**config.mk**
```make
export PLATFORM = asap7
export DESIGN_NAME = fetch_queue_flat
export DESIGN_NICKNAME = d
export VERILOG_FILES = /design/src/rtl/fetch_queue_pkg.sv /design/src/rtl/fetch_queue_if.sv /design/src/rtl/fetch_queue.sv /design/src/flat_wrapper.sv
export SDC_FILE = /design/constraint.sdc
export NUM_CORES = 1
export LEC_CHECK = 0
export BUFFER_PORTS_ARGS = -buffer_cell BUFx2_ASAP7_75t_R
export CAP_MARGIN = 0
export CELL_PAD_IN_SITES_DETAIL_PLACEMENT = 0
export CELL_PAD_IN_SITES_GLOBAL_PLACEMENT = 1
export CORE_ASPECT_RATIO = 2
export CORE_MARGIN = 2.5
export CORE_UTILIZATION = 30
export CORNER = BC
export DETAILED_ROUTE_END_ITERATION = 7
export PLACE_DENSITY = 0.64
export SYNTH_ARGS = -nofsm -noshare
export SYNTH_HDL_FRONTEND = slang
export SYNTH_SLANG_ARGS = --single-unit
```
**constraint.sdc**
```tcl
# times in ps, capacitances in fF
create_clock -name clk -period 420 [get_ports clk]
set_input_delay 0 -clock clk [delete_from_list [all_inputs] [get_ports clk]]
set_output_delay 0 -clock clk [all_outputs]
set_load 2 [all_outputs]
```
**src/rtl/fetch_queue_pkg.sv**
```systemverilog
`default_nettype none
// +----------------------------------------------------------------------+
// | Module : fetch_queue_pkg                                             |
// | Brief  : Shared fetch-stage types used by the fetch queue and decode |
// | Rev    : 1.0                                                         |
// +----------------------------------------------------------------------+
package fetch_queue_pkg;

  // Branch prediction attached to a fetched instruction
  typedef struct packed {
    logic        taken;
    logic [31:0] target;
  } bp_t;

  // One fetched instruction as handed from fetch to decode
  typedef struct packed {
    logic [31:0] pc;
    logic [31:0] data;
    bp_t         bp;
  } fetch_data_t;

  // Occupancy counter width for a queue of the given depth (holds 0..DEPTH)
  function automatic int unsigned fq_cnt_width(input int unsigned depth);
    return $clog2(depth) + 1;
  endfunction

endpackage
`default_nettype wire

```
**src/rtl/fetch_queue_if.sv**
```systemverilog
`default_nettype none
// +----------------------------------------------------------------------+
// | Module : squash_if / fetch_queue_if                                  |
// | Brief  : Pipeline flush request and fetch-to-decode queue handshakes |
// | Rev    : 1.0                                                         |
// +----------------------------------------------------------------------+

// Pipeline flush request; consumers only look at valid
interface squash_if;
  logic valid;

  modport master (output valid);
  modport slave  (input  valid);
endinterface

// Fetch-side push port, decode-side pop port and occupancy of the queue.
// master = the surrounding pipeline (fetch + decode), slave = the queue.
interface fetch_queue_if
  import fetch_queue_pkg::*;
#(
  parameter int DEPTH = 4
);
  fetch_data_t                in_i;
  logic                       in_i_valid;
  logic                       in_i_ready;
  fetch_data_t                out_o;
  logic                       out_o_valid;
  logic                       out_o_ready;
  logic [$clog2(DEPTH):0]     count_o;

  modport master (
    output in_i, in_i_valid, out_o_ready,
    input  in_i_ready, out_o, out_o_valid, count_o
  );

  modport slave (
    input  in_i, in_i_valid, out_o_ready,
    output in_i_ready, out_o, out_o_valid, count_o
  );
endinterface
`default_nettype wire

```
**src/rtl/fetch_queue.sv**
```systemverilog
`default_nettype none
// +----------------------------------------------------------------------+
// | Module : fetch_queue                                                 |
// | Brief  : Fetch-to-decode decoupling FIFO with squash flush and       |
// |          optional empty-queue fall-through                           |
// | Rev    : 1.0                                                         |
// +----------------------------------------------------------------------+
module fetch_queue
  import fetch_queue_pkg::*;
#(
  parameter int DEPTH  = 4,   // power of two, >= 2
  parameter bit BYPASS = 1'b1 // 1: empty queue passes input straight through
) (
  input  wire logic    clk,
  input  wire logic    rst,
  fetch_queue_if.slave fq,
  squash_if.slave      squash_io
);

  localparam int                  c_PTR_W     = $clog2(DEPTH);
  localparam int                  c_CNT_W     = fq_cnt_width(DEPTH);
  localparam logic [c_CNT_W-1:0]  c_DEPTH_CNT = c_CNT_W'(DEPTH);

  fetch_data_t           r_mem [DEPTH];
  logic [c_PTR_W-1:0]    r_head;
  logic [c_PTR_W-1:0]    r_tail;
  logic [c_CNT_W-1:0]    r_count;

  logic                  w_empty;
  logic                  w_full;
  logic                  w_in_ready;
  logic                  w_out_valid;
  fetch_data_t           w_out;
  logic                  w_bypass_taken;
  logic                  w_push;
  logic                  w_pop;

  assign w_empty = (r_count == '0);
  assign w_full  = (r_count == c_DEPTH_CNT);

  // Acceptance depends on registered state and squash only, so a full
  // queue never accepts in the same cycle it pops.
  assign w_in_ready = !rst && !squash_io.valid && !w_full;

  // Output selection: stored head entry, fall-through input, or idle zeros
  always_comb begin
    w_out_valid = 1'b0;
    w_out       = '0;
    if (!w_empty) begin
      w_out_valid = !squash_io.valid && !rst;
      if (w_out_valid) begin
        w_out = r_mem[r_head];
      end
    end else if (BYPASS) begin
      w_out_valid = fq.in_i_valid && !squash_io.valid && !rst;
      if (w_out_valid) begin
        w_out = fq.in_i;
      end
    end
  end

  // A fall-through entry that decode takes immediately is never stored
  assign w_bypass_taken = BYPASS && w_empty && fq.in_i_valid && fq.out_o_ready && w_out_valid;
  assign w_push         = fq.in_i_valid && w_in_ready && !squash_io.valid && !w_bypass_taken;
  assign w_pop          = w_out_valid && fq.out_o_ready && !w_empty;

  // Pointer and occupancy update; squash discards this cycle's traffic
  always_ff @(posedge clk) begin
    if (rst || squash_io.valid) begin
      r_head  <= '0;
      r_tail  <= '0;
      r_count <= '0;
    end else begin
      if (w_push) begin
        r_tail <= r_tail + c_PTR_W'(1);
      end
      if (w_pop) begin
        r_head <= r_head + c_PTR_W'(1);
      end
      case ({w_push, w_pop})
        2'b10:   r_count <= r_count + c_CNT_W'(1);
        2'b01:   r_count <= r_count - c_CNT_W'(1);
        default: r_count <= r_count;
      endcase
    end
  end

  // Entry storage; contents need no reset since count gates every read
  always_ff @(posedge clk) begin
    if (w_push) begin
      r_mem[r_tail] <= fq.in_i;
    end
  end

  assign fq.in_i_ready  = w_in_ready;
  assign fq.out_o_valid = w_out_valid;
  assign fq.out_o       = w_out;
  assign fq.count_o     = r_count;

  a_count_bound : assert property (@(posedge clk) r_count <= c_DEPTH_CNT);

  a_no_push_full : assert property (@(posedge clk) disable iff (rst)
    !(w_push && w_full));

  a_out_stable : assert property (@(posedge clk) disable iff (rst)
    (w_out_valid && !fq.out_o_ready && !squash_io.valid) |=>
      (rst || squash_io.valid || (w_out_valid && $stable(w_out))));

endmodule
`default_nettype wire
```
**src/flat_wrapper.sv**
```systemverilog
// flat-port wrapper written by rule: the top's interface ports become plain ports
module fetch_queue_flat import fetch_queue_pkg::*;
#(
  parameter int DEPTH  = 4,                        
  parameter bit BYPASS = 1'b1                                                
)
  (clk, rst, fq_in_i, fq_in_i_valid, fq_out_o_ready, fq_in_i_ready, fq_out_o, fq_out_o_valid, fq_count_o, squash_io_valid);
  fetch_queue_if #(.DEPTH(DEPTH)) fq_i ();
  squash_if squash_io_i ();
  input  wire logic clk;
  input  wire logic rst;
  input wire logic [$bits(fq_i.in_i)-1:0] fq_in_i;
  input wire logic [$bits(fq_i.in_i_valid)-1:0] fq_in_i_valid;
  input wire logic [$bits(fq_i.out_o_ready)-1:0] fq_out_o_ready;
  output wire logic [$bits(fq_i.in_i_ready)-1:0] fq_in_i_ready;
  output wire logic [$bits(fq_i.out_o)-1:0] fq_out_o;
  output wire logic [$bits(fq_i.out_o_valid)-1:0] fq_out_o_valid;
  output wire logic [$bits(fq_i.count_o)-1:0] fq_count_o;
  input wire logic [$bits(squash_io_i.valid)-1:0] squash_io_valid;
  assign fq_i.in_i = fq_in_i;
  assign fq_i.in_i_valid = fq_in_i_valid;
  assign fq_i.out_o_ready = fq_out_o_ready;
  assign fq_in_i_ready = fq_i.in_i_ready;
  assign fq_out_o = fq_i.out_o;
  assign fq_out_o_valid = fq_i.out_o_valid;
  assign fq_count_o = fq_i.count_o;
  assign squash_io_i.valid = squash_io_valid;
  fetch_queue #(.DEPTH(DEPTH), .BYPASS(BYPASS)) u_core (.clk(clk), .rst(rst), .fq(fq_i), .squash_io(squash_io_i));
endmodule
```
==> metrics.cfg, run 1 <==
[status]
status=complete, no violations

[floorplan]
initial_core_util_pct=30.36
die_area_um2=1341
io_pins=204
num_rows=163
die_y_um=49.35
die_w_um=27.18
coreArea_um2=972.0

[worst_setup_path]
critPathKind=reg -> reg
worstReg2RegEnd=u_core.r_mem[0][11]
start_kind=flop
r2r_start=u_core.fq.count_o[1]
end_kind=flop
crit_required_ps=482
worst-path-max-fanout=112
worst-r2r-cell-count=7
cp_slowest_cell=DFFHQNx1
reg2reg_slack_ps=75
max_stage_delay_ps=66
crit_top_cell=BUFx2
crit_arrival_ps=408
crit_chain=NAND3x2 -> OR3x4 -> BUFx6f -> AND4x1 -> BUFx2 -> AO21x1 -> BUFx2

[detailed_routing]
wl_per_cell_um=2.646
wl_m2_mm=3.326
drt_wl_total_mm=9.103
drtIter0Drc=578
firstDrtPassIters=4
via_count=25750
vias_per_cell=7.485
m4_length_um=827
drc=0
m3_length_mm=4.779
ant_nets=0

[final_layout]
nets=3205
synthToLayoutAreaGrowth_pct=22.27
fill_cells=4697
fin_util_pct=37.12
multi_input_area_um2=140.4
stdcell_area_um2=360.8
diodes=0
final_layout_size_suffix_gt1_share_pct=42.36
seq_area_um2=115.8

[clocking]
cts_tree=built
cts.sinks=397
clk_latency_ps=65
clock_path_buffers=3
htreeDepth=1
clkTransAtPathRegs_ps=17
root_buffer=BUFx16f
numCtsBuffers=21

[global_routing]
grt_usage_pct=7.736
grt_pass1_wl_mm=13.36
grt-ovfl-total=0
grt_max_degree=113
grt_pass1_vias=23580

[sta]
fin_crit_ps=345.5
fmax_mhz=2894
period_share_pct=82.26
slew_headroom_pct=16.48
finClkSkew_ps=6.145
worst_slack_ps=74.51
tns_ps=0
whs_ps=3.870
setup-violations-final=0
hold_viol=0
worst-slew-pin-transition_ps=267.3
slew_viol_final=0
rsz0062_at_grt=false

[power]
p_leak_uw=0.2354
worst_ir_drop_vdd_mv=8.144
p_per_area_nw_per_um2=9819

[logic_synthesis]
avgSynthCellArea_um2=0.1196
yosysUniqueCellTypes=28
ys_top_cells_by_area=DFFHQNx1 (39%), AND4x1 (13%), AO21x2 (9.5%), AO21x1 (9.1%), INVx1 (5.8%)
synth_top_area_share_pct=39.23
syn-cell-area_um2=295.1
syn_inst=2468
syn-num-nets=2570
yosys.area.top_type=DFFHQNx1
ys_seq_elements=397
yosysSeqAreaShare_pct=39.23
yosys_warnings=1

[place]
placed_cell_area_um2=303.9
dpl.hpwl_mm=4.964
portBuffers=203
pre_cts_slack_ps=101.4
place.gp.congestion=0.5327

[worst_hold_path]
hold-path-cell-count=6
min_to=u_core.r_mem[0][13]
hold_start=fq_in_i[13]
min_path_type=in -> reg

[flow_run]
maxCapViolCount=0

## placed cells by master (no fill, tap or decap), types with 2 or more instances in the layout
cell type,instances
BUFx16f,3
AND4x1,388
OR3x1,2
NOR2x1,96
BUFx24,20
OA211x2,99
AND2x2,8
INVx5,2
BUFx6f,25
BUFx2,832
BUFx12,2
OA21x2,5
AND3x1,7
OR4x1,2
OR2x2,2
INVx3,2
AO32x1,97
AO21x1,307
INVx1,394
BUFx4f,2
AO21x2,275
NAND2x1,101
AOI21x1,5
NOR2x2,2
XOR2x2,2
NAND3x2,5
DFFHQNx1,395
BUFx3,23
## critical path, delay by kind of cell, from the launching register on
| kind | cells | cell delay, ps |
|---|---|---|
| and+or+nand+nor | 3 | 113 |
| buffers and inverters | 3 | 63 |
| AOI/OAI and AO/OA | 1 | 15 |
| DFF | 1 | 66 |
## repair_timing
item,CTS,global route
hold buffers,563,65
setup buffers,0,0
endpoints found under the hold margin,395,51
resized for setup,0,0
## power breakdown
group | internal [uW] | total, uW | leakage [uW] | switching (uW)
combinational | 350 | 626 | 0.160 | 276
sequential | 1600 | 1650 | 0.0646 | 50.2
clock | 728 | 1270 | 0.0109 | 538
total | 2680 | 3540 | 0.235 | 865
## per-layer routing
layer	vias up	GRT usage, %	share of wire (%)
M4	150	1.770	9.1
M3	1595	17.53	52
M7	-	0	0
M1	9896	-	-
M5	0	1.285	1.9
M6	0	0	0
M2	14110	16.41	37
## how the worst max path moves through the flow
stage / from / end
after CTS: flop / fq_out_o[45]
after global routing: u_core.fq.count_o[1] / fq_out_o[92]
after floorplan: u_core.fq.count_o[0] / u_core.r_mem[2][31]
after global placement: u_core.fq.count_o[1] / u_core.r_mem[1][12]
after detailed placement: u_core.fq.count_o[1] / u_core.r_mem[1][11]
final: u_core.fq.count_o[1] / u_core.r_mem[0][11]
## kinds of logic (layout without fill, tap and decap cells)
kind of cell	Yosys count	count (layout)	share of synthesized area [%]
flip-flops	397	397	39.23
AND/OR/NAND/NOR	615	615	20.52
AO/OA/AOI/OAI	790	790	26.85
XOR/XNOR	3	3	0.1630
buffers and inverters	663	1309	13.24
## cells in the mapped netlist (all sizes together)
cell type and n:
AO32 97, AND3 8, OAI21 1, DFFHQN 397
OA211 99, AO31 1, NAND2 101, NOR2 98
AND4 388, OR2 2, AND2 8, XOR2 2
OA21 5, XNOR2 1, AO21 582, NAND3 5
INV 395, AOI21 5, BUF 268, OR3 3
OR4 2
## state kept, by name, summed over array words and instances (netlist names), named ones only
name,cells
u_core.r_tail,2
u_core.r_head,2
u_core.fq.count_o,3
u_core.r_mem,388
## metrics by stage
| stage | cells | power (uW) |
|---|---|---|
| global route | 3440 | 3624 |
| global placement | 2778 | 2190 |
| finish | 3440 | 3543 |
| floorplan | 2468 | 2097 |
| CTS | 3375 | 3543 |
| detailed placement | 2778 | 2194 |
## cell type report
cell class / instances / area share, %
multi-input combinational: 1408 / 38.91
sequential: 397 / 32.10
timing repair buffer: 880 / 18.48
inverter: 395 / 4.792
clock buffer: 27 / 2.784
tap: 326 / 2.635
clock inverter: 7 / 0.3071
(Power assumes the default switching activity.)
==> inputs of run 2 (changes only) <==
PLACE_DENSITY = 0.66   (was 0.64)
clock period = 280 ps   (was 420 ps; I/O delays follow)
==> metrics.cfg, run 2 (synthesis results as in run 1) <==
[floorplan]
die_y_um=49.35  ; unchanged
io_pins=204  ; unchanged
initial_core_util_pct=30.36  ; unchanged
coreArea_um2=972.0  ; unchanged
die_area_um2=1341  ; unchanged
num_rows=163  ; unchanged
die_w_um=27.18  ; unchanged

[worst_setup_path]
critPathBufInv=2  ; -1
worst-path-max-fanout=60  ; -46%
r2r_start=u_core.fq.count_o[1]
worst-r2r-cell-count=8  ; +1
crit_family=compound AO/OA/AOI/OAI gates
reg2reg_slack_ps=0.7  ; -74 ps
crit_arrival_ps=292  ; -116 ps
crit_chain=BUFx10 -> OA211x2 -> AO21x1 -> AO32x1 -> BUFx2
start_kind=flop
crit_required_ps=280  ; -202 ps
max_stage_delay_ps=58  ; -9 ps
critPathKind=reg -> out
cp_slowest_cell=DFFHQNx3
worstReg2RegEnd=u_core.r_mem[0][61]
end_kind=primary output

[sta]
period_share_pct=104.1
fin_crit_ps=291.6
tns_ps=-72.89  ; -72.89 ps
fmax_mhz=3430
slew_headroom_pct=52.90  ; +36 points
setup-violations-final=10  ; +10
slew_viol_final=0  ; unchanged
worst-slew-pin-transition_ps=150.7  ; -116.5 ps
finClkSkew_ps=4.331  ; -1.813 ps
hold_viol=0  ; unchanged
worst_slack_ps=-11.58  ; -86.09 ps
rsz0062_at_grt=true

[status]
violations=negative setup slack
status=finished with violations

[place]
place.gp.congestion=0.5328  ; about the same
dpl.hpwl_mm=5.125  ; +3.3%
placed_cell_area_um2=307.2  ; +1.1%
portBuffers=203  ; unchanged

[global_routing]
grt_usage_pct=7.767  ; +0.031 points
grt_max_degree=107  ; -5.3%
grt-ovfl-total=0  ; unchanged
grt_pass1_wl_mm=13.42  ; +0.46%
grt_pass1_vias=24020  ; +1.9%

[final_layout]
nets=3232  ; +0.84%
layout_common_cells=BUFx2 (823), DFFHQNx1 (395), INVx1 (394)
diodes=0  ; unchanged
layout_commonest_cell=BUFx2
synthToLayoutAreaGrowth_pct=23.97
regMostFlops=u_core.r_mem
final_layout_size_suffix_gt1_share_pct=42.91  ; +0.55 points
stdcell_area_um2=365.8  ; +1.4%
largest_reg_flops=388  ; unchanged

[detailed_routing]
via_count=26040  ; +1.1%
wl_m2_mm=3.327  ; about the same
vias_per_cell=7.505  ; +0.27%
m4_length_um=798  ; -3.5%
firstDrtPassIters=4  ; unchanged
drtIter0Drc=676  ; +17%
drc=0  ; unchanged
m3_length_mm=4.791  ; +0.25%
drt_wl_total_mm=9.144  ; +0.45%
wl_per_cell_um=2.635  ; -0.42%
ant_nets=0  ; unchanged

[clocking]
htreeDepth=1  ; unchanged
clkTransAtPathRegs_ps=17  ; about the same
clock_path_buffers=3  ; unchanged
numCtsBuffers=20  ; -4.8%
cts.sinks=397  ; unchanged
root_buffer=BUFx16f
clk_latency_ps=63  ; -2 ps
cts_tree=built

[worst_hold_path]
hold-path-cell-count=6  ; unchanged
hold_start=fq_in_i[11]
min_to=u_core.r_mem[3][11]
min_path_type=in -> reg

[power]
pwr-share-seq_pct=46.2  ; -0.4 points
sw_frac_of_total_pct=23.96  ; -0.44 points
internal-power_uw=4071  ; +52%
combPwrFrac_pct=17.4  ; -0.3 points
power_switching_uw=1283  ; +48%
p_per_area_nw_per_um2=14630  ; +49%
clkPwrFrac_pct=36.3  ; +0.6 points
p_leak_uw=0.2457  ; +4.4%
worst_ir_drop_vdd_mv=13.03  ; +60%

[flow_run]
maxCapViolCount=0  ; unchanged

==> run 2: cell types whose count changed in the layout (fill, tap and decap cells not counted), moves of 2 or more <==
cell     delta
BUFx10      +5
BUFx12      +2
BUFx12f     +3
BUFx2       -9
BUFx3      +16
BUFx4f      +5
BUFx6f      +9
INVx3       +2
==> run 2: layout make-up <==
type	instances	area, um2
Multi-Input combinational cell	1408	140.5
Clock buffer	32	10.82
Tap cell	326	9.506
Fill cell	4676	606.2
Inverter	395	17.31
Timing Repair Buffer	908	71.57
Sequential cell	397	115.8
Clock inverter	4	0.3208
==> run 2: metal layers <==
| layer | GRT usage [%] | part of all wire [%] | vias up |
|---|---|---|---|
| M1 | - | - | 9952 |
| M2 | 16.39 | 36 | 14390 |
| M3 | 17.53 | 52 | 1518 |
| M4 | 1.686 | 8.7 | 181 |
| M5 | 1.583 | 2.5 | 4 |
| M6 | 0 | 0 | 2 |
| M7 | 0 | 0 | - |
==> run 2: how the worst max path moves through the flow <==
stage,depth (start not counted),startpoint,to
after floorplan,8,u_core.fq.count_o[0],u_core.r_mem[2][31]
after global placement,7,u_core.fq.count_o[1],u_core.r_mem[3][87]
after detailed placement,7,u_core.fq.count_o[1],u_core.r_mem[3][87]
after CTS,7,flop,fq_out_o[9]
after global routing,7,flop,fq_out_o[81]
final,5,flop,fq_out_o[53]
==> run 2: what timing repair did <==
action                                 in CTS  in global routing
setup buffers                               7                  3
setup endpoints to repair                  97                 41
gates resized for setup                    10                 14
endpoints found under the hold margin     395                 44
hold buffers                              570                 51
pin swaps                                   3                 12
gates cloned                                0                  1
==> run 2: power groups by stage <==
stage | clock, uW | combinational, uW | sequential (uW)
after floorplan | 0 | 603 | 2540
after detailed placement | 0 | 743 | 2550
after global placement | 0 | 737 | 2550
final | 1950 | 933 | 2470
after CTS | 1970 | 914 | 2480
after global routing | 2020 | 975 | 2480
==> run 2: stage by stage <==
| step | instances | utilization, % | total power, uW | hold WS, ps | setup WS (ps) |
|---|---|---|---|---|---|
| 5_1_grt | 3470 | 37.64 | 5477 | -0.01861 | -1.990 |
| 4_1_cts | 3415 | 37.14 | 5358 | -44.38 | -0.06151 |
| 3_5_place_dp | 2802 | 31.60 | 3293 | 28.48 | 30.85 |
| 6_report | 3470 | 37.64 | 5354 | 0.9510 | -11.58 |
| 3_3_place_gp | 2802 | 31.60 | 3285 | 28.05 | 32.42 |
| 2_1_floorplan | 2468 | - | 3145 | 10.39 | 80.19 |
==> run 2: worst register-to-register path, stage delays in order, from the launching register on <==
cell,delay [ps]
DFFHQNx1,42
BUFx3,17
NAND3x2,9
OR3x4,52
BUFx3,55
AND4x1,57
BUFx2,14
AO21x2,17
BUFx2,13
==> inputs of run 3 (changes only) <==
CORE_UTILIZATION = 43   (was 30)
PLACE_DENSITY = 0.86   (was 0.66)
==> metrics.cfg, run 3 (synthesis results as in run 1) <==
[detailed_routing]
drtIter0Drc=772  ; +14%
via_count=26300  ; +0.98%
drt_wl_total_mm=8.343  ; -8.8%
firstDrtPassIters=4  ; unchanged
ant_nets=0  ; unchanged
vias_per_cell=7.692  ; +2.5%
drc=0  ; unchanged
wl_per_cell_um=2.440  ; -7.4%

[place]
portBuffers=203  ; unchanged
dpl.cell_count=2741  ; -2.2%
placed_cell_area_um2=304.7  ; -0.79%
pre_cts_slack_ps=26.54  ; -4.307 ps
dpl.hpwl_mm=4.659  ; -9.1%
place.gp.congestion=0.5500  ; +3.2%

[sta]
rsz0062_at_grt=true
fin_crit_ps=305.2  ; +13.64 ps
tns_ps=-317.0  ; -244.2 ps
worst-slew-pin-transition_ps=204.3  ; +53.64 ps
slew_headroom_pct=36.14  ; -17 points
hold_viol=0  ; unchanged
worst_slack_ps=-25.21  ; -13.64 ps
setup-violations-final=35  ; +25
finClkSkew_ps=6.454  ; +2.123 ps
period_share_pct=109.0  ; +4.9 points
fmax_mhz=3276  ; -4.5%
slew_viol_final=0  ; unchanged

[clocking]
cts_tree=built
clkTransAtPathRegs_ps=17  ; about the same
cts.sinks=397  ; unchanged
clk_latency_ps=69  ; +6 ps
root_buffer=BUFx8
numCtsBuffers=19  ; -5.0%
htreeDepth=1  ; unchanged
clock_path_buffers=3  ; unchanged

[final_layout]
layout_commonest_cell=BUFx2
layout_common_cells=BUFx2 (833), INVx1 (394), DFFHQNx1 (392)
synthToLayoutAreaGrowth_pct=22.36
layoutNonFillerInstCount=3419  ; -1.5%
regMostFlops=u_core.r_mem
largest_reg_flops=388  ; unchanged
nets=3238  ; +0.19%
final_layout_size_suffix_gt1_share_pct=43.06  ; +0.15 points
diodes=0  ; unchanged
stdcell_area_um2=361.1  ; -1.3%

[status]
status=finished with violations
violations=negative setup slack

[floorplan]
coreArea_um2=678.1  ; -30%
die_area_um2=989.1  ; -26%
io_pins=204  ; unchanged
num_rows=136  ; -17%
die_y_um=42.05  ; -15%
initial_core_util_pct=43.52  ; +13 points
die_w_um=23.52  ; -13%

[power]
p_total_uw=4804  ; -10%
worst_ir_drop_vdd_mv=5.673  ; -56%
p_per_area_nw_per_um2=13300  ; -9.1%
p_leak_uw=0.2429  ; -1.2%

[global_routing]
grt-ovfl-total=0  ; unchanged
grt_pass1_vias=23760  ; -1.1%
grt_pass1_wl_mm=12.54  ; -6.5%
grt_max_degree=100  ; -6.5%
grt_usage_pct=9.552  ; +1.8 points

[worst_setup_path]
critPathKind=reg -> out
reg2reg_slack_ps=-1  ; -2 ps
end_kind=primary output
worst-path-max-fanout=99  ; +65%
crit_arrival_ps=305  ; +14 ps
crit_required_ps=280  ; about the same
start_kind=flop

[worst_hold_path]
min_path_type=in -> reg

[flow_run]
maxCapViolCount=0  ; unchanged

run 3: changes by cell type in the layout (fill, tap and decap cells not counted), sizes merged:
| cell | delta |
|---|---|
| BUF | +2 |
| INV | +1 |
run 3: repair_timing:
action                     CTS  global route
setup endpoints to repair   97            75
pin swaps                    1             9
setup buffers                7             5
hold buffers               558            74
cloned                       0             2
hold endpoints to repair   397            63
gates resized for setup     11            30
run 3: where the power goes:
part / switching, uW / internal [uW] / total [uW] / leakage [uW]
Combinational: 409 / 528 / 937 / 0.172
Clock: 740 / 651 / 1390 / 0.00662
Sequential: 75.6 / 2400 / 2480 / 0.0648
run 3: worst paths after layout:
path,start,end,cells after the start
max,u_core.fq.count_o[0],fq_out_o[55],7
min,fq_in_i[47],u_core.r_mem[1][47],7
max reg2reg,u_core.fq.count_o[1],u_core.r_mem[3][41],10
min reg2reg,u_core.r_mem[0][55],u_core.r_mem[0][55],1
run 3: layout make-up:
cell class | count | area, um2
clock buffers | 27 | 6.532
clock inverters | 5 | 0.3937
fillers | 3375 | 317.1
inverters | 395 | 17.29
multi-input cells | 1408 | 140.6
flip-flops and latches | 397 | 115.9
well taps | 272 | 7.932
repair buffers | 915 | 72.54
run 3: per-stage QoR:
step                      hold WS (ps)  util (%)
final                            3.738     53.25
after global routing            0.9599     53.25
after CTS                       -45.30     52.13
after detailed placement         27.17     44.94
after global placement           25.84     44.94
after floorplan                  10.39         -
run 3: worst max-delay path: stages (launching register included):
cell      delay, ps
DFFHQNx2         46
BUFx3            17
NAND3x2           9
BUFx10           26
AND2x4           40
OA21x2           13
AO21x1           17
BUFx2            18
run 3: layer usage:
metal,up-vias,GRT usage [%],wire [um]
M4,164,2.517,1009
M1,9961,-,-
M5,0,1.788,179
M7,-,0,0
M3,1988,21.06,4332
M2,14190,20.58,2821
M6,0,0,0
